## src/rtl/reg_bank_snap.sv

```systemverilog
// Byte-wide host register bank: coherent snapshot of N_IN status words, control bytes, sticky status.
// Optional lock timeout is enabled by defining REG_BANK_SNAP_TIMEOUT_EN.
module reg_bank_snap #(
    parameter int                 N_IN    = 6,
    parameter int                 N_CTL   = 4,
    parameter int                 ADDR_W  = 5,
    parameter logic [N_CTL*8-1:0] CTL_RST = '0,
    parameter int                 LOCK_TO = 255
) (
    input  logic                 clk,
    input  logic                 reset,
    input  logic                 en,
    input  logic                 we,
    input  logic [ADDR_W-1:0]    address,
    input  logic [7:0]           wdBus,
    output logic [7:0]           rdBus,
    input  logic [N_IN*32-1:0]   in_words,
    output logic [N_CTL*8-1:0]   control,
    output logic [N_CTL-1:0]     ctl_stb,
    output logic                 locked
);

    localparam int SNAP_B = 4 * N_IN;
    localparam int STAT_A = SNAP_B;
    localparam int LK_W   = ADDR_W - 2;

    if ((1 << ADDR_W) < SNAP_B + 1 + N_CTL) begin : g_bad_addr_w
        $error("reg_bank_snap: ADDR_W too small for the address map");
    end
    if (LOCK_TO < 1 || LOCK_TO > 65535) begin : g_bad_lock_to
        $error("reg_bank_snap: LOCK_TO out of range");
    end

    typedef enum logic {
        IDLE   = 1'b0,
        LOCKED = 1'b1
    } state_t;

    state_t              state;
    logic [LK_W-1:0]     lk;
    logic [N_IN*32-1:0]  snap;
    logic                wr_err;
    logic                to_err;
    logic                rd_acc;
    logic                wr_acc;
    logic                word0_rd;
    logic                rel_rd;
    logic                stat_rd;
    logic                ctl_wr_hit;
    logic                to_hit;
    logic [N_CTL-1:0]    ctl_hit;
    logic [7:0]          rd_data;

    assign rd_acc     = en & ~we;
    assign wr_acc     = en & we;
    assign word0_rd   = rd_acc && (int'(address) < SNAP_B) && (address[1:0] == 2'b00);
    assign rel_rd     = rd_acc && (state == LOCKED) && (address == {lk, 2'b11});
    assign stat_rd    = rd_acc && (address == ADDR_W'(STAT_A));
    assign ctl_wr_hit = |ctl_hit;
    assign locked     = (state == LOCKED);

    always_comb begin
        ctl_hit = '0;
        for (int c = 0; c < N_CTL; c++) begin
            ctl_hit[c] = (address == ADDR_W'(STAT_A + 1 + c));
        end
    end

    // Unmapped addresses fall through to the 0x00 default.
    always_comb begin
        rd_data = 8'h00;
        for (int i = 0; i < SNAP_B; i++) begin
            if (address == ADDR_W'(i)) rd_data = snap[8*i +: 8];
        end
        if (address == ADDR_W'(STAT_A)) rd_data = {5'b0, to_err, wr_err, locked};
        for (int c = 0; c < N_CTL; c++) begin
            if (ctl_hit[c]) rd_data = control[8*c +: 8];
        end
    end

`ifdef REG_BANK_SNAP_TIMEOUT_EN
    logic [15:0] timer;

    // Timeout fires on the edge the count would reach LOCK_TO; host accesses win.
    assign to_hit = (state == LOCKED) && !word0_rd && !rel_rd && (timer == 16'(LOCK_TO - 1));

    always_ff @(posedge clk or negedge reset) begin
        if (!reset) begin
            timer <= '0;
        end else if (word0_rd || state == IDLE || rel_rd || to_hit) begin
            timer <= '0;
        end else begin
            timer <= timer + 16'd1;
        end
    end
`else
    assign to_hit = 1'b0;
`endif

    always_ff @(posedge clk or negedge reset) begin
        if (!reset) begin
            state <= IDLE;
            lk    <= '0;
        end else begin
            case (state)
                IDLE: begin
                    if (word0_rd) begin
                        state <= LOCKED;
                        lk    <= address[ADDR_W-1:2];
                    end
                end
                LOCKED: begin
                    if (word0_rd) begin
                        lk <= address[ADDR_W-1:2];
                    end else if (rel_rd || to_hit) begin
                        state <= IDLE;
                    end
                end
                default: state <= IDLE;
            endcase
        end
    end

    // The lock-entry edge itself must not overwrite the byte-0 value being returned.
    always_ff @(posedge clk or negedge reset) begin
        if (!reset) begin
            snap <= '0;
        end else if (state == IDLE && !word0_rd) begin
            snap <= in_words;
        end
    end

    always_ff @(posedge clk or negedge reset) begin
        if (!reset) begin
            rdBus   <= 8'h00;
            wr_err  <= 1'b0;
            to_err  <= 1'b0;
            control <= CTL_RST;
            ctl_stb <= '0;
        end else begin
            if (rd_acc) rdBus <= rd_data;

            if (wr_acc && !ctl_wr_hit) wr_err <= 1'b1;
            else if (stat_rd)          wr_err <= 1'b0;

            if (to_hit)       to_err <= 1'b1;
            else if (stat_rd) to_err <= 1'b0;

            for (int c = 0; c < N_CTL; c++) begin
                if (wr_acc && ctl_hit[c]) control[8*c +: 8] <= wdBus;
            end
            ctl_stb <= wr_acc ? ctl_hit : '0;
        end
    end

endmodule

```

## config.mk

```make
export PLATFORM = ihp-sg13g2
export DESIGN_NAME = reg_bank_snap
export DESIGN_NICKNAME = d
export VERILOG_FILES = /design/src/rtl/reg_bank_snap.sv
export SDC_FILE = /design/constraint.sdc
export NUM_CORES = 1
export LEC_CHECK = 0
export BUFFER_PORTS_ARGS = -buffer_cell sg13g2_buf_2
export CAP_MARGIN = 30
export CORE_MARGIN = 25
export CORE_UTILIZATION = 60
export CTS_CLUSTER_DIAMETER = 80
export CTS_CLUSTER_SIZE = 6
export DETAILED_ROUTE_END_ITERATION = 16
export PLACE_DENSITY = 0.85
export SLEW_MARGIN = 20
export SYNTH_ARGS = -nofsm -noshare
export SYNTH_HDL_FRONTEND = slang
export SYNTH_SLANG_ARGS = --single-unit
```

## constraint.sdc

```tcl
create_clock -name clk -period 3.25 [get_ports clk]
set_input_delay 0.4875 -clock clk [delete_from_list [all_inputs] [get_ports clk]]
set_output_delay 0.4875 -clock clk [all_outputs]
set_load 0.01 [all_outputs]
```

## ihp-sg13g2_excerpts/config.mk

```make
# Excerpt of ihp-sg13g2/config.mk
# The design's config.mk overrides what is set with ?=.
export DONT_USE_CELLS += \
sg13g2_lgcp_1 \
sg13g2_sighold \
sg13g2_slgcp_1 \
sg13g2_dfrbp_2
export IO_PLACER_V ?= Metal2
export IO_PLACER_H ?= Metal3
export MIN_ROUTING_LAYER    ?= Metal2
export MAX_ROUTING_LAYER    ?= Metal5
```

## ihp-sg13g2_excerpts/tech.lef

```lef
# Excerpt of ihp-sg13g2/lef/sg13g2_tech.lef
LAYER Metal2
  TYPE ROUTING ;
  DIRECTION VERTICAL ;
  PITCH 0.48 ;
  WIDTH 0.20 ;
END Metal2
LAYER Metal3
  TYPE ROUTING ;
  DIRECTION HORIZONTAL ;
  PITCH 0.42 ;
  WIDTH 0.20 ;
END Metal3
LAYER Metal4
  TYPE ROUTING ;
  DIRECTION VERTICAL ;
  PITCH 0.48 ;
  WIDTH 0.20 ;
END Metal4
LAYER Metal5
  TYPE ROUTING ;
  DIRECTION HORIZONTAL ;
  PITCH 0.42 ;
  WIDTH 0.20 ;
END Metal5
# Excerpt of ihp-sg13g2/lef/sg13g2_stdcell.lef
SITE CoreSite
  CLASS CORE ;
  SIZE 0.48 BY 3.78 ;
END CoreSite
```

## ihp-sg13g2_excerpts/setRC.tcl

```tcl
# Excerpt of ihp-sg13g2/setRC.tcl
# kohm/um and pF/um, for estimates until the routed wires are extracted.
set_layer_rc -layer Metal2 -resistance 2.53519E-03 -capacitance 1.69121E-04
set_layer_rc -layer Metal3 -resistance 1.54329E-03 -capacitance 1.82832E-04
set_layer_rc -layer Metal4 -resistance 6.31424E-04 -capacitance 1.66454E-04
set_layer_rc -layer Metal5 -resistance 6.84051E-04 -capacitance 8.57431E-05
set_wire_rc -signal -resistance 2.07259E-03 -capacitance 1.73072E-04
set_wire_rc -clock -resistance 2.48603E-03 -capacitance 1.44812E-04
```

## ihp-sg13g2_excerpts/cells.lib

```liberty
/* Parts of the Liberty data used for synthesis and timing (excerpt, values as in the source). It
   holds, for a selection of cell families, the type with the most instances after synthesis of run
   1. Some cells of the worst setup path after layout of run 1 are included. Some of that path's
   arcs have their delay table, with only the index points near the path's slews and loads. Of an
   arc's conditions, only those that set its delay on the path are kept. Everything else is left
   out. */
/* ihp-sg13g2/lib/sg13g2_stdcell_typ_1p20V_25C.lib */
library (sg13g2_stdcell_typ_1p20V_25C) {
  delay_model : table_lookup;
  capacitive_load_unit (1,pf);
  leakage_power_unit : "1pW";
  time_unit : "1ns";
  voltage_unit : "1V";
  input_threshold_pct_fall : 50;
  input_threshold_pct_rise : 50;
  nom_temperature : 25;
  nom_voltage : 1.2;
  output_threshold_pct_fall : 50;
  output_threshold_pct_rise : 50;
  slew_lower_threshold_pct_fall : 20;
  slew_lower_threshold_pct_rise : 20;
  slew_upper_threshold_pct_fall : 80;
  slew_upper_threshold_pct_rise : 80;
  operating_conditions (sg13g2_stdcell_typ_1p20V_25C) {
    process : 1;
    temperature : 25;
    voltage : 1.2;
  }
  lu_table_template (TIMING_DELAY_7x7ds1) {
    variable_1 : input_net_transition;
    variable_2 : total_output_net_capacitance;
  }
  cell (sg13g2_a22oi_1) {
    area : 10.8486;
    cell_leakage_power : 138.865;
    pin (Y) {
      direction : "output";
      function : "!((A1*A2)+(B1*B2))";
    }
    pin (A1) {
      direction : "input";
      capacitance : 0.00310361;
      rise_capacitance : 0.00308057;
      fall_capacitance : 0.00312665;
    }
    pin (A2) {
      direction : "input";
      capacitance : 0.00309569;
      rise_capacitance : 0.00314706;
      fall_capacitance : 0.00304433;
    }
    pin (B1) {
      direction : "input";
      capacitance : 0.00303787;
      rise_capacitance : 0.00317505;
      fall_capacitance : 0.0029007;
    }
    pin (B2) {
      direction : "input";
      capacitance : 0.00301539;
      rise_capacitance : 0.00307879;
      fall_capacitance : 0.002952;
    }
  }
  cell (sg13g2_buf_1) {
    area : 7.2576;
    pin (X) {
      direction : "output";
      function : "A";
      timing () {
        related_pin : "A";
        timing_sense : positive_unate;
        timing_type : combinational;
        cell_rise (TIMING_DELAY_7x7ds1) {
          index_1 ("0.0186, 0.0966, 0.174, 0.3294, 0.6408");
          index_2 ("0.0234, 0.039, 0.0648, 0.108");
          values ( \
            "0.115315, 0.158891, 0.230819, 0.350969", \
            "0.149228, 0.192875, 0.26469, 0.385024", \
            "0.170779, 0.214343, 0.286279, 0.406452", \
            "0.202704, 0.246186, 0.317797, 0.437829", \
            "0.249008, 0.292117, 0.363637, 0.483223" \
          );
        }
      }
    }
    pin (A) {
      direction : "input";
      capacitance : 0.00226339;
      rise_capacitance : 0.00229273;
      fall_capacitance : 0.00223405;
    }
  }
  cell (sg13g2_buf_2) {
    area : 9.072;
    pin (X) {
      direction : "output";
      function : "A";
      timing () {
        related_pin : "A";
        timing_sense : positive_unate;
        timing_type : combinational;
        cell_rise (TIMING_DELAY_7x7ds1) {
          index_1 ("0.0186, 0.0966, 0.174");
          index_2 ("0.001, 0.0468");
          values ( \
            "0.0560683, 0.126202", \
            "0.0935084, 0.164723", \
            "0.117733, 0.190429" \
          );
        }
      }
    }
    pin (A) {
      direction : "input";
      capacitance : 0.00261926;
      rise_capacitance : 0.002663;
      fall_capacitance : 0.00257552;
    }
  }
  cell (sg13g2_dfrbpq_1) {
    area : 48.9888;
    cell_leakage_power : 510.516;
    pin (Q) {
      direction : "output";
      function : "IQ";
    }
    pin (CLK) {
      direction : "input";
      capacitance : 0.00276968;
      rise_capacitance : 0.00296935;
      fall_capacitance : 0.00253673;
    }
    pin (D) {
      direction : "input";
      capacitance : 0.00141962;
      rise_capacitance : 0.00140953;
      fall_capacitance : 0.00142972;
    }
    pin (RESET_B) {
      direction : "input";
      capacitance : 0.00508666;
      rise_capacitance : 0.00509659;
      fall_capacitance : 0.00507838;
    }
    ff (IQ,IQN) {
      clear : "RESET_B'";
      clocked_on : "CLK";
      next_state : "D";
    }
  }
  cell (sg13g2_mux2_1) {
    area : 18.144;
    cell_leakage_power : 246.339;
    pin (X) {
      direction : "output";
      function : "(!S*A0)+(S*A1)";
      timing () {
        related_pin : "S";
        timing_sense : negative_unate;
        timing_type : combinational;
        when : "(A0 * !A1)";
        cell_fall (TIMING_DELAY_7x7ds1) {
          index_1 ("0.0966, 0.174, 0.3294");
          index_2 ("0.001, 0.0234, 0.039");
          values ( \
            "0.171992, 0.237997, 0.274246", \
            "0.193266, 0.259153, 0.295551", \
            "0.223782, 0.289763, 0.326061" \
          );
        }
      }
    }
    pin (A0) {
      direction : "input";
      capacitance : 0.00278055;
      rise_capacitance : 0.00282301;
      fall_capacitance : 0.00273808;
    }
    pin (A1) {
      direction : "input";
      capacitance : 0.00288461;
      rise_capacitance : 0.0029269;
      fall_capacitance : 0.00284232;
    }
    pin (S) {
      direction : "input";
      capacitance : 0.00505031;
      rise_capacitance : 0.00509659;
      fall_capacitance : 0.00500403;
    }
  }
  cell (sg13g2_nand3b_1) {
    area : 12.7008;
    pin (Y) {
      direction : "output";
      function : "!(!A_N*B*C)";
      timing () {
        related_pin : "B";
        timing_sense : negative_unate;
        timing_type : combinational;
        cell_fall (TIMING_DELAY_7x7ds1) {
          index_1 ("0.0966, 0.174");
          index_2 ("0.0234, 0.039, 0.0648");
          values ( \
            "0.225939, 0.319727, 0.47418", \
            "0.25704, 0.352557, 0.507577" \
          );
        }
      }
    }
    pin (A_N) {
      direction : "input";
      capacitance : 0.00222256;
      rise_capacitance : 0.00225252;
      fall_capacitance : 0.00219259;
    }
    pin (B) {
      direction : "input";
      capacitance : 0.00297309;
      rise_capacitance : 0.00307879;
      fall_capacitance : 0.00286738;
    }
    pin (C) {
      direction : "input";
      capacitance : 0.00298984;
      rise_capacitance : 0.00311115;
      fall_capacitance : 0.00286853;
    }
  }
  cell (sg13g2_nor3_1) {
    area : 9.072;
    pin (Y) {
      direction : "output";
      function : "!(A+B+C)";
      timing () {
        related_pin : "A";
        timing_sense : negative_unate;
        timing_type : combinational;
        cell_rise (TIMING_DELAY_7x7ds1) {
          index_1 ("0.3294, 0.6408, 1.263");
          index_2 ("0.001, 0.0234, 0.039");
          values ( \
            "0.138629, 0.36402, 0.503558", \
            "0.162883, 0.429912, 0.579687", \
            "0.189889, 0.530382, 0.701577" \
          );
        }
      }
    }
    pin (A) {
      direction : "input";
      capacitance : 0.00301098;
      rise_capacitance : 0.00297013;
      fall_capacitance : 0.00305182;
    }
    pin (B) {
      direction : "input";
      capacitance : 0.00302226;
      rise_capacitance : 0.00301265;
      fall_capacitance : 0.00303188;
    }
    pin (C) {
      direction : "input";
      capacitance : 0.00289876;
      rise_capacitance : 0.00297618;
      fall_capacitance : 0.00282134;
    }
  }
}
```

### Word-level counts from Yosys, hierarchy flattened

Cells that the tools add are included.

| storage, ports and cells | value |
|---|---|
| flip-flop bits (word level) | 241 |
| output and inout port bits | 45 |

| cells by class | value |
|---|---|
| order comparisons | 1 |
| equal/unequal tests | 29 |
| muxes and demuxes | 37 |
| bitwise operators | 4 |
| reduce and logical (&&, ||, !) cells | 17 |

Operators with widths:

| cell | count |
|---|---|
| 8-bit two-way mux | 29 |
| 5-bit == test (second input constant) | 13 |
| 5-bit by 4-bit == test with 1-bit output (second input constant) | 8 |
| 5-bit by 3-bit == test with 1-bit output (second input constant) | 4 |
| 1-bit logical AND | 11 |
| 5-bit by 2-bit == test with 1-bit output (second input constant) | 2 |
| 5-bit by 1-bit == test with 1-bit output (second input constant) | 1 |
| 5-bit == test | 1 |
| 5-bit zero test | 1 |
| 5-bit less-than comparator (second input constant) | 1 |
| 1-bit two-way mux | 5 |
| 4-bit two-way mux | 1 |
| 4-bit OR reduction | 1 |
| 3-bit two-way mux | 1 |
| 1-bit bitwise AND | 2 |
| 1-bit zero test | 2 |
| 2-bit zero test | 1 |
| 1-bit NOT | 2 |
| 1-bit case mux with 2 select lines | 1 |
| 2-bit nonzero test | 1 |

### Logic depth before layout (Yosys ltp)

Gate-level depths: netlist of run 1.

| logic depth | value |
|---|---|
| depth after elaboration | 30 |
| mapped depth | 9 |
| mapped depth without buffers | 6 |

### Worst setup path before layout of run 1

No wires, ideal clock.

| timing path | value |
|---|---|
| path type | input port to flip-flop |
| from | input address[1] |
| to | register rdBus[1] |
| data arrival time | 1.256 ns |
| slack | 1.864 ns |
| stages | 9 |
| path buffers | 3 |
| path through | buf_16 -> nor2b_2 -> buf_8 -> and2_1 -> buf_4 -> a221oi_1 -> nand3_1 -> nor4_2 -> a22oi_1 |

| on the way | value |
|---|---|
| cells in the longest elaborated chain, start to end | 30 |
| elaborated cells between the ends (all ways) | 58 |

RTL lines:

| element | RTL line | text |
|---|---|---|
| start, declared | 14 | `input logic [ADDR_W-1:0] address,` |
| 5-bit zero test | 73 | `if (address == ADDR_W'(i)) rd_data = snap[8*i +: 8];` |
| 8-bit two-way mux (24 in a row) | 73 |  |
| 8-bit two-way mux | 75 | `if (address == ADDR_W'(STAT_A)) rd_data = {5'b0, to_err, wr_err, locked};` |
| 8-bit two-way mux (3 in a row) | 77 | `if (ctl_hit[c]) rd_data = control[8*c +: 8];` |
| 8-bit two-way mux (*) | 77 |  |
| end signal, assigned | 141 | `if (rd_acc) rdBus <= rd_data;` |
| end, declared | 16 | `output logic [7:0] rdBus,` |

Every way passes the cells marked *; elsewhere a longest branch is shown, timed or not.
A chain may end at the register's enable or synchronous reset.

### Worst setup path after layout of run 1

| timing path | value |
|---|---|
| from | input address[3] |
| to | register control[23] |

| on the way | value |
|---|---|
| cells in the longest elaborated chain, start to end | 2 |

RTL lines:

| element | RTL line | text |
|---|---|---|
| 5-bit == test | 65 | `ctl_hit[c] = (address == ADDR_W'(STAT_A + 1 + c));` |
| 1-bit logical AND | 150 | `if (wr_acc && ctl_hit[c]) control[8*c +: 8] <= wdBus;` |
| end signal, assigned by index | 150 |  |
| end, declared | 18 | `output logic [N_CTL*8-1:0] control,` |

No other way between the ends.

### The excerpt's cells in the synthesized netlist of run 1

Cells by type:

| cell type | count | area of all instances (um^2) |
|---|---|---|
| mux2_1 | 247 | 4481.6 |
| dfrbpq_1 | 241 | 11806.3 |
| a22oi_1 | 77 | 835.3 |
| nor3_1 | 16 | 145.2 |
| buf_2 | 9 | 81.6 |
| nand3b_1 | 5 | 63.5 |
| buf_1 | 2 | 14.5 |
| types not in the excerpt (29) | 276 | 3588.9 |
| total | 873 | 21016.9 |

### Slew, load and delay along the final worst setup path of run 1

Extracted parasitics: loads include the wires, and delays are computed at the effective capacitance, not at the whole load.

| start of the path | value |
|---|---|
| path type | input port to flip-flop |
| arrival at the input port | 0.4875 ns |

Arcs:

| cell type | timing arc | transitions | input wire delay (ns) | slew at the input (ns) | fanout | load (pF) | arc delay (ns) | arrival at the output (ns) |
|---|---|---|---|---|---|---|---|---|
| buf_2 | A to X | rise to rise | 0.0002 | 0.0004 | 5 | 0.0206 | 0.0771 | 0.5648 |
| buf_1 | A to X | rise to rise | 0.0003 | 0.0512 | 8 | 0.0376 | 0.1688 | 0.7340 |
| nand3b_1 | B to Y | rise to fall | 0.0002 | 0.1583 | 6 | 0.0463 | 0.3887 | 1.1228 |
| nor3_1 | A to Y | fall to rise | 0.0014 | 0.3979 | 3 | 0.0328 | 0.4630 | 1.5872 |
| buf_1 | A to X | rise to rise | 0.0008 | 0.4469 | 7 | 0.0550 | 0.3070 | 1.8949 |
| mux2_1 | S to X | rise to fall | 0.0002 | 0.2295 | 1 | 0.0037 | 0.2121 | 2.1071 |

| at the end point | value |
|---|---|
| data arrival time | 2.1072 ns |
| data required time | 3.4404 ns |
| slack | 1.3332 ns |

==> reports/results.ini, run 1 <==
[yosys]
synth_area_leaders = dfrbpq_1, mux2_1, a22oi_1, buf_8, buf_16
syn_area_per_cell_sq_um = 24.08
yosysMostFrequentCell = mux2_1
yosys.area.top_type = dfrbpq_1
synth_common_cells = mux2_1, dfrbpq_1, a22oi_1
ys_seq_area_share_pct = 56.18
synth_seq_cells = 241
synthCells = 873
synth.distinct_cells = 36
netlist.area_leader.share_pct = 56.18
syn_nets = 1082
synth_warnings = 1
synthFlopType = dfrbpq_1
synth_area_sq_mm = 0.02102

[sta]
finalHoldWorstSlack_ns = 0.2997
layout_min_cycle_time_ns = 1.917
fin_ws_ns = 1.333
period_share_pct = 58.98
tns_ns = 0
setup_viol = 0
hold_viol_final = 0
drv_fanout = 0
fin_worst_skew_ns = 0.01030
fmax_mhz = 521.7
maxSlewViolCount = 0
worst_slew_pin_slew_ns = 0.4691
relSlewSlack_pct = 81.29
rsz0062_at_grt = no

[critical_path]
worst_ep_required_time_ns = 3.44
reg2regPathDepth = 5
cpMaxStageDelayCell = nor3_1
crit_fanout = 8
regToRegStartpoint = locked
cp_common_cell = buf_1
cp-start-kind = primary input
critPathCaptureType = flop
critPathLaunch = address[3]
r2r_slack_ns = 1.80
timing.rr.end = snap[114]
cpPeakStageDelay_ns = 0.46
path_cells = buf_2, buf_1, nand3b_1, nor3_1, buf_1, mux2_1
critPathKind = primary input to flop
crit_arrival_ns = 2.11

[clock_tree]
clock_path_buffers = 3
clkLatencyLatePin_ns = 0.32
cts.clk_slew.worst_paths_ns = 0.02
cts_buffers = 50
cts_sinks = 241
holdBufCountCts = 0
cts_setup_buffers = 0
cts_root_buffer = buf_8
cts_tree = built
cts_max_level = 3
cts-resized-gates = 0

[final_layout]
syn2layout_area_growth_pct = 18.77
n_antenna_cell = 0
drive_above_1_share_pct = 27.53
fin_area_sq_mm = 0.02496
stdcell_count = 1224
nets = 1426

[floorplanning]
rows = 49
die_h_um = 237.2
die_x_um = 237.2
die_area_sq_mm = 0.05625
core-area_sq_mm = 0.03458
io_pins = 254
well_tap_count = 0
start_util_pct = 60.78

[detailed_routing]
drcViolationCount = 0
dr.pass1.iters = 5
vias = 8542
routedWlPerCell_um = 42.94
antenna_left = 0
avgViaCountPerCell = 6.979
metal4WireLength_um = 3255
wirelength_metal2_um = 25580
top_layer_used = Metal5
drt_iter0_drc = 701
wl_metal3_um = 23560
wl_um = 52560

[flow_run]
max_cap_viol_count = 0

[place]
post-dp-hpwl_um = 42760
pre_cts_ws_ns = 1.105
dpl_cell_area_sq_mm = 0.02256
place_inst = 1165
place_congestion = 0.5937
numPortBuffers = 253

[power]
ir_drop_uv = 8851
powerDensity_mw_per_mm2 = 454.2
power.leakage_nw = 829.5

[global_route]
grt_pass1_vias = 8886
antenna_found_initial = 0
grt_pass1_wl_um = 73790
grt_usage_pct = 12.09
grt_max_degree = 9
grt-ovfl-total = 0

[min_path]
min_to = lk[2]
hold_depth = 2
hold_path.class = flop to flop
min_from = lk[2]

[run_status]
outcome = finished, final reports clean

[worst max-delay path by stage]
stage,to,slack [ns],cells past startpoint
finish,control[23],1.33,6
global route,snap[11],1.31,10
CTS,control[23],1.43,6
detailed placement,snap[188],1.11,10
global placement,control[22],1.15,6
floorplan,rdBus[1],1.86,9
[report_power, final]
group          switching, mW  internal (mW)  total, mW
Clock                  0.994           2.34       3.33
Sequential             0.604           5.74       6.35
Combinational          0.619           1.04       1.66
Total                   2.22           9.12       11.3
[worst max-delay path: cells and delay by family]
kind | cells | cell delay, ns
buffers and inverters | 3 | 0.56
AND/OR/NAND/NOR | 2 | 0.85
multiplexers | 1 | 0.21
[kinds of logic after synthesis]
| kind of cell | count (synthesis) | share of synthesized area (%) |
|---|---|---|
| AND/OR/NAND/NOR | 196 | 9.030 |
| XOR/XNOR | 3 | 0.2072 |
| multiplexers | 249 | 21.69 |
| buffers and inverters | 79 | 7.580 |
| flip-flops | 241 | 56.18 |
| AO/OA/AOI/OAI | 105 | 5.321 |
[placed cells by master (no fill, tap or decap), types with 16 or more instances in the layout]
cell	n
nand2_1	24
mux2_1	247
buf_16	48
buf_1	101
nand3_1	37
buf_2	256
dfrbpq_1	241
nor2_1	25
and2_1	16
nor3_1	16
a22oi_1	77
[sequential cells by signal, indices dropped and copies added, names as in the netlist]
register	cells
control	32
ctl_stb	4
lk	3
locked	1
rdBus	8
snap	192
wr_err	1
[layer usage]
layer | track usage (%) | up-vias
Metal1 | - | 4086
Metal2 | 29.14 | 4051
Metal3 | 19.33 | 386
Metal4 | 1.019 | 19
Metal5 | 0 | -
[final cells by class]
type	instances	area [sq um]
repair buffers	357	3055
fillers	1367	9620
clock buffers	57	2390
flip-flops and latches	241	11810
multi-input cells	553	7620
inverters	14	76.20
clock inverters	2	16.33
[per-stage QoR]
stage / power (mW) / util [%]
after floorplan: 7.481 / -
after global placement: 7.927 / 65.23
after detailed placement: 7.991 / 65.23
after CTS: 11.33 / 72.18
after global routing: 11.66 / 72.18
final: 11.34 / 72.18
Power figures use the tool's default switching activity.
==> inputs of run 2 (changes only) <==
--- a/config.mk
+++ b/config.mk
@@ -8,11 +8,11 @@
 export BUFFER_PORTS_ARGS = -buffer_cell sg13g2_buf_2
 export CAP_MARGIN = 30
 export CORE_MARGIN = 25
-export CORE_UTILIZATION = 60
+export CORE_UTILIZATION = 50
 export CTS_CLUSTER_DIAMETER = 80
 export CTS_CLUSTER_SIZE = 6
 export DETAILED_ROUTE_END_ITERATION = 16
-export PLACE_DENSITY = 0.85
+export PLACE_DENSITY = 0.75
 export SLEW_MARGIN = 20
 export SYNTH_ARGS = -nofsm -noshare
 export SYNTH_HDL_FRONTEND = slang
==> constraint.sdc (replaced) <==
create_clock -name clk -period 1.6 [get_ports clk]
set_input_delay 0.24 -clock clk [delete_from_list [all_inputs] [get_ports clk]]
set_output_delay 0.24 -clock clk [all_outputs]
set_load 0.01 [all_outputs]
==> run 2 against run 1 <==
Non-clock buffer count increased by 51. Critical path depth increased by 3. Hold slack got worse by 0.19 ns. Via count increased by 1.4%. Clock skew decreased by 0.0031 ns. Cell count increased by 4.2%. Global-route usage decreased by 1.2 points. Register-to-register slack got worse by 1.3 ns. Total power increased by 110%.
==> reports/results.ini, run 2 (synthesized netlist as in run 1, its figures left out) <==
[final_layout]
mostFrequentLayoutCells = buf_2, mux2_1, dfrbpq_1, buf_1, a22oi_1  ; unchanged
fin_area_sq_mm = 0.02575  ; was 0.02496 sq mm
nets = 1477  ; was 1426
seqCellArea_sq_mm = 0.01181  ; unchanged
top_regs = snap: 192 flops, control: 32 flops, rdBus: 8 flops  ; unchanged
syn2layout_area_growth_pct = 22.49  ; was 18.77%
largest_register_ffs = 192  ; unchanged
drive_above_1_share_pct = 30.67  ; was 27.53%
top_register = snap  ; unchanged
fillCellCount = 1897  ; was 1367
multi_input_area_sq_mm = 0.007620  ; unchanged
n_antenna_cell = 0  ; unchanged
stdcell_count = 1275  ; was 1224
layout_commonest_cell = buf_2  ; unchanged
final_util_pct = 62.85  ; was 72.18%

[critical_path]
crit_arrival_ns = 1.51  ; was 2.11 ns
worst_ep_required_time_ns = 1.79  ; was 3.44 ns
regToRegStartpoint = locked  ; unchanged
r2r_slack_ns = 0.51  ; was 1.80 ns
crit_fanout = 8  ; unchanged
critPathCaptureType = flop  ; unchanged
cpPeakStageDelay_ns = 0.25  ; was 0.46 ns
cpMaxStageDelayCell = nand4_1  ; was nor3_1
path_cells = buf_2, buf_4, nor2_2, buf_2, and3_1, a22oi_1, nand4_1, nor4_2, a22oi_1  ; was buf_2, buf_1, nand3b_1, nor3_1, buf_1, mux2_1
cp-start-kind = primary input  ; unchanged
timing.rr.end = snap[78]  ; was snap[114]
critPathKind = primary input to flop  ; unchanged
reg2regPathDepth = 5  ; unchanged

[min_path]
hold_depth = 2  ; unchanged
min_from = in_words[161]  ; was lk[2]
min_to = snap[161]  ; was lk[2]
hold_path.class = primary input to flop  ; was flop to flop

[clock_tree]
cts_sinks = 241  ; unchanged
cts_root_buffer = buf_8  ; unchanged
cts_setup_buffers = 0  ; unchanged
clock_path_buffers = 3  ; unchanged
cts-resized-gates = 0  ; unchanged
cts_tree = built  ; unchanged
clkLatencyLatePin_ns = 0.31  ; was 0.32 ns
cts.clk_slew.worst_paths_ns = 0.02  ; about the same
cts_max_level = 3  ; unchanged
cts_buffers = 50  ; unchanged
holdBufCountCts = 0  ; unchanged

[detailed_routing]
routedWlPerCell_um = 42.98  ; was 42.94 um
wl_um = 54800  ; was 52560 um
dr.pass1.iters = 5  ; unchanged
avgViaCountPerCell = 6.791  ; was 6.979
antenna_left = 0  ; unchanged
drcViolationCount = 0  ; unchanged
vias = 8658  ; was 8542
drt_iter0_drc = 678  ; was 701

[sta]
fin_worst_skew_ns = 0.007169  ; was 0.01030 ns
drv_fanout = 0  ; unchanged
tns_ns = 0  ; unchanged
relSlewSlack_pct = 84.12  ; was 81.29%
period_share_pct = 82.75
worst_slew_pin_slew_ns = 0.3982  ; was 0.4691 ns
maxSlewViolCount = 0  ; unchanged
finalHoldWorstSlack_ns = 0.1134  ; was 0.2997 ns
hold_viol_final = 0  ; unchanged
setup_viol = 0  ; unchanged
fmax_mhz = 755.3
rsz0062_at_grt = no  ; unchanged
fin_ws_ns = 0.2759  ; was 1.333 ns
layout_min_cycle_time_ns = 1.324

[floorplanning]
start_util_pct = 51.31  ; was 60.78%
rows = 53  ; was 49
core-area_sq_mm = 0.04097  ; was 0.03458 sq mm
die_area_sq_mm = 0.06504  ; was 0.05625 sq mm
well_tap_count = 0  ; unchanged
die_x_um = 255.0  ; was 237.2 um
io_pins = 254  ; unchanged
die_h_um = 255.0  ; was 237.2 um

[flow_run]
max_cap_viol_count = 0  ; unchanged

[place]
dpl_cell_area_sq_mm = 0.02333  ; was 0.02256 sq mm
numPortBuffers = 253  ; unchanged
place_congestion = 0.5900  ; was 0.5937
pre_cts_ws_ns = -0.005320  ; was 1.105 ns
place_inst = 1216  ; was 1165
post-dp-hpwl_um = 45260  ; was 42760 um

[global_route]
grt_usage_pct = 10.88  ; was 12.09%
grt_max_degree = 9  ; unchanged
grt_pass1_vias = 9000  ; was 8886
grt_pass1_wl_um = 77180  ; was 73790 um
grt-ovfl-total = 0  ; unchanged
antenna_found_initial = 0  ; unchanged

[power]
power.leakage_nw = 1180  ; was 829.5 nW
power_mw = 23.27  ; was 11.34 mW
ir_drop_uv = 10820  ; was 8851 uV
powerDensity_mw_per_mm2 = 903.8  ; was 454.2 mW/mm^2

[run_status]
outcome = finished, final reports clean  ; unchanged

run 2: cell types whose count changed in the layout (fill, tap and decap cells not counted):
cell	delta
inv_4	-1
buf_4	+10
inv_1	-1
inv_2	+1
buf_1	-2
buf_2	+26
buf_8	+18
run 2: where the power goes:
group / internal (mW) / total (mW) / switching [mW]
logic: 2.29 / 3.59 / 1.30
clock network: 4.79 / 6.82 / 2.03
registers: 11.7 / 12.9 / 1.19
run 2: area by class of cell:
class,instances,share of cell area [%]
multi-input combinational,553,29.60
clock inverter,1,0.02819
sequential,241,45.86
timing repair buffer,408,14.85
clock buffer,58,9.373
inverter,14,0.2960
run 2: worst max-delay path by stage:
stage               slack (ns)       end  startpoint  cells past startpoint
floorplan                 0.46  rdBus[1]  address[1]                      9
global placement          0.02  rdBus[2]  address[1]                      9
detailed placement      -0.005  rdBus[2]  address[1]                      9
CTS                       0.35  rdBus[2]  address[1]                      9
global route              0.24  rdBus[2]  address[1]                      9
finish                    0.28  rdBus[2]  address[1]                      9
run 2: critical path: cells and delay by family:
| kind | cells | cell delay, ns |
|---|---|---|
| AO/OA/AOI/OAI | 2 | 0.21 |
| AND/OR/NAND/NOR | 4 | 0.69 |
| buffers and inverters | 3 | 0.35 |
run 2: layer usage:
metal / vias up / global-route usage (%) / part of all wire [%] / routed length [um]
Metal5: - / 0 / 0.18 / 100
Metal4: 11 / 0.2990 / 5.1 / 2794
Metal3: 355 / 18.21 / 47 / 25560
Metal2: 4093 / 25.78 / 48 / 26340
Metal1: 4199 / - / - / -
==> inputs of run 3 (changes only) <==
==> constraint.sdc (replaced) <==
create_clock -name clk -period 1.1 [get_ports clk]
set_input_delay 0.165 -clock clk [delete_from_list [all_inputs] [get_ports clk]]
set_output_delay 0.165 -clock clk [all_outputs]
set_load 0.01 [all_outputs]
==> run 3 against run 2 <==
Global-route usage up 0.19 points. Register-to-register slack worse by 0.45 ns. Die area unchanged. Flip-flop and latch count unchanged. Via count up 2.4%. Critical path type unchanged. Critical endpoint unchanged. Largest cell class unchanged.
==> reports/results.ini, run 3 (synthesized netlist as in run 1, its figures left out) <==
[critical_path]
crit_fanout = 5  ; was 8
cp-start-kind = primary input  ; unchanged
reg2regPathDepth = 6  ; was 5
regToRegStartpoint = snap[120]  ; was locked
critPathKind = primary input to flop  ; unchanged
worst_ep_required_time_ns = 1.28  ; was 1.79 ns
critPathCaptureType = flop  ; unchanged
crit_arrival_ns = 1.27  ; was 1.51 ns
r2r_slack_ns = 0.06  ; was 0.51 ns
timing.rr.end = rdBus[0]  ; was snap[78]

[final_layout]
drive_above_1_share_pct = 33.70  ; was 30.67%
stdcell_count = 1359  ; was 1275
syn2layout_area_growth_pct = 28.23  ; was 22.49%
largest_register_ffs = 192  ; unchanged
multi_input_area_sq_mm = 0.007686  ; was 0.007620 sq mm
final_util_pct = 65.79  ; was 62.85%
nets = 1561  ; was 1477
mostFrequentLayoutCells = buf_2, mux2_1, dfrbpq_1, buf_1, a22oi_1  ; unchanged
top_register = snap  ; unchanged
top_regs = snap: 192 flops, control: 32 flops, rdBus: 8 flops  ; unchanged
fin_area_sq_mm = 0.02695  ; was 0.02575 sq mm
fillCellCount = 1854  ; was 1897
seqCellArea_sq_mm = 0.01181  ; about the same
n_antenna_cell = 0  ; unchanged
layout_commonest_cell = buf_2  ; unchanged

[sta]
layout_min_cycle_time_ns = 1.084
fmax_mhz = 922.6
setup_viol = 0  ; unchanged
fin_worst_skew_ns = 0.004755  ; was 0.007169 ns
drv_fanout = 0  ; unchanged
finalHoldWorstSlack_ns = 0.03854  ; was 0.1134 ns
worst_slew_pin_slew_ns = 0.2389  ; was 0.3982 ns
relSlewSlack_pct = 90.47  ; was 84.12%
hold_viol_final = 0  ; unchanged
period_share_pct = 98.54
maxSlewViolCount = 0  ; unchanged

[detailed_routing]
drcViolationCount = 0  ; unchanged
wl_metal3_um = 25480  ; was 25560 um
routedWlPerCell_um = 40.97  ; was 42.98 um
dr.pass1.iters = 5  ; unchanged
metal4WireLength_um = 2523  ; was 2794 um
antenna_left = 0  ; unchanged
wirelength_metal2_um = 27500  ; was 26340 um
top_layer_used = Metal5  ; unchanged
avgViaCountPerCell = 6.525  ; was 6.791
wl_um = 55680  ; was 54800 um
vias = 8867  ; was 8658
drt_iter0_drc = 677  ; was 678

[clock_tree]
clkLatencyLatePin_ns = 0.31  ; about the same
cts_buffers = 50  ; unchanged
cts_max_level = 3  ; unchanged
cts.clk_slew.worst_paths_ns = 0.02  ; about the same
cts_root_buffer = buf_8  ; unchanged
cts_sinks = 241  ; unchanged
cts_tree = built  ; unchanged
clock_path_buffers = 3  ; unchanged

[min_path]
hold_path.class = primary input to flop  ; unchanged
min_to = snap[160]  ; was snap[161]
min_from = in_words[160]  ; was in_words[161]
hold_depth = 2  ; unchanged

[floorplanning]
io_pins = 254  ; unchanged
well_tap_count = 0  ; unchanged
core-area_sq_mm = 0.04097  ; unchanged
start_util_pct = 51.31  ; unchanged
die_area_sq_mm = 0.06504  ; unchanged
die_x_um = 255.0  ; unchanged
rows = 53  ; unchanged
die_h_um = 255.0  ; unchanged

[run_status]
outcome = finished, final reports clean  ; unchanged

[global_route]
grt-ovfl-total = 0  ; unchanged
grt_usage_pct = 11.08  ; was 10.88%
grt_pass1_vias = 9397  ; was 9000
grt_pass1_wl_um = 78650  ; was 77180 um
grt_max_degree = 9  ; unchanged
antenna_found_initial = 0  ; unchanged

[place]
post-dp-hpwl_um = 46310  ; was 45260 um
place_inst = 1300  ; was 1216
dpl_cell_area_sq_mm = 0.02447  ; was 0.02333 sq mm
place_congestion = 0.5872  ; was 0.5900
numPortBuffers = 253  ; unchanged

[flow_run]
max_cap_viol_count = 0  ; unchanged

[power]
power_mw = 34.27  ; was 23.27 mW
powerDensity_mw_per_mm2 = 1272  ; was 903.8 mW/mm^2
power.leakage_nw = 1125  ; was 1180 nW
ir_drop_uv = 40700  ; was 10820 uV

run 3: changes by cell type in the layout (fill, tap and decap cells not counted), sizes merged:
| cell | delta |
|---|---|
| buf | +83 |
| inv | +1 |
run 3: power by group:
| group | total, mW | switching, mW | internal [mW] |
|---|---|---|---|
| logic | 5.58 | 1.94 | 3.64 |
| clock network | 9.83 | 2.93 | 6.90 |
| registers | 18.9 | 1.89 | 17.0 |
| total | 34.3 | 6.75 | 27.5 |
run 3: worst max path at each step:
stage                     slack, ns  endpoint        start
after global placement        -0.34  rdBus[2]   address[1]
after floorplan                0.04  rdBus[1]   address[1]
after detailed placement      -0.37  rdBus[2]   address[1]
final                          0.02  rdBus[2]   address[1]
after CTS                      0.02  rdBus[2]   address[1]
after global routing         -0.007  rdBus[6]  control[14]
run 3: stage by stage:
step	TNS, ns	setup WS, ns
5_1_grt	-0.01027	-0.006930
3_5_place_dp	-41.23	-0.3690
6_report	0	0.01609
3_3_place_gp	-34.52	-0.3405
2_1_floorplan	0	0.03661
4_1_cts	0	0.02060
run 3: worst max-delay path: stages:
cell      delay, ns
buf_2          0.08
buf_1          0.10
buf_2          0.12
nor2b_2        0.10
buf_1          0.10
a22oi_1        0.13
nand2b_1       0.12
nand4_1        0.14
nor4_2         0.14
a22oi_1        0.07
run 3: layout make-up:
class                           instances  share of cell area (%)
Clock inverter                          2                 0.06059
Inverter                               14                  0.2827
Timing Repair Buffer                  492                   18.47
Sequential cell                       241                   43.81
Multi-Input combinational cell        553                   28.52
Clock buffer                           57                   8.866
run 3: per-layer routing:
metal	track usage [%]	vias to the layer above
Metal5	0	-
Metal4	0.6380	12
Metal3	18.44	305
Metal2	26.02	4184
Metal1	-	4366
run 3: what timing repair did:
action                                  4_1_cts  5_1_grt
pin swaps                                     0        5
gates resized for setup                       2       14
setup buffers                                 0        0
hold buffers                                  0        0
endpoints found under the setup margin        2        6
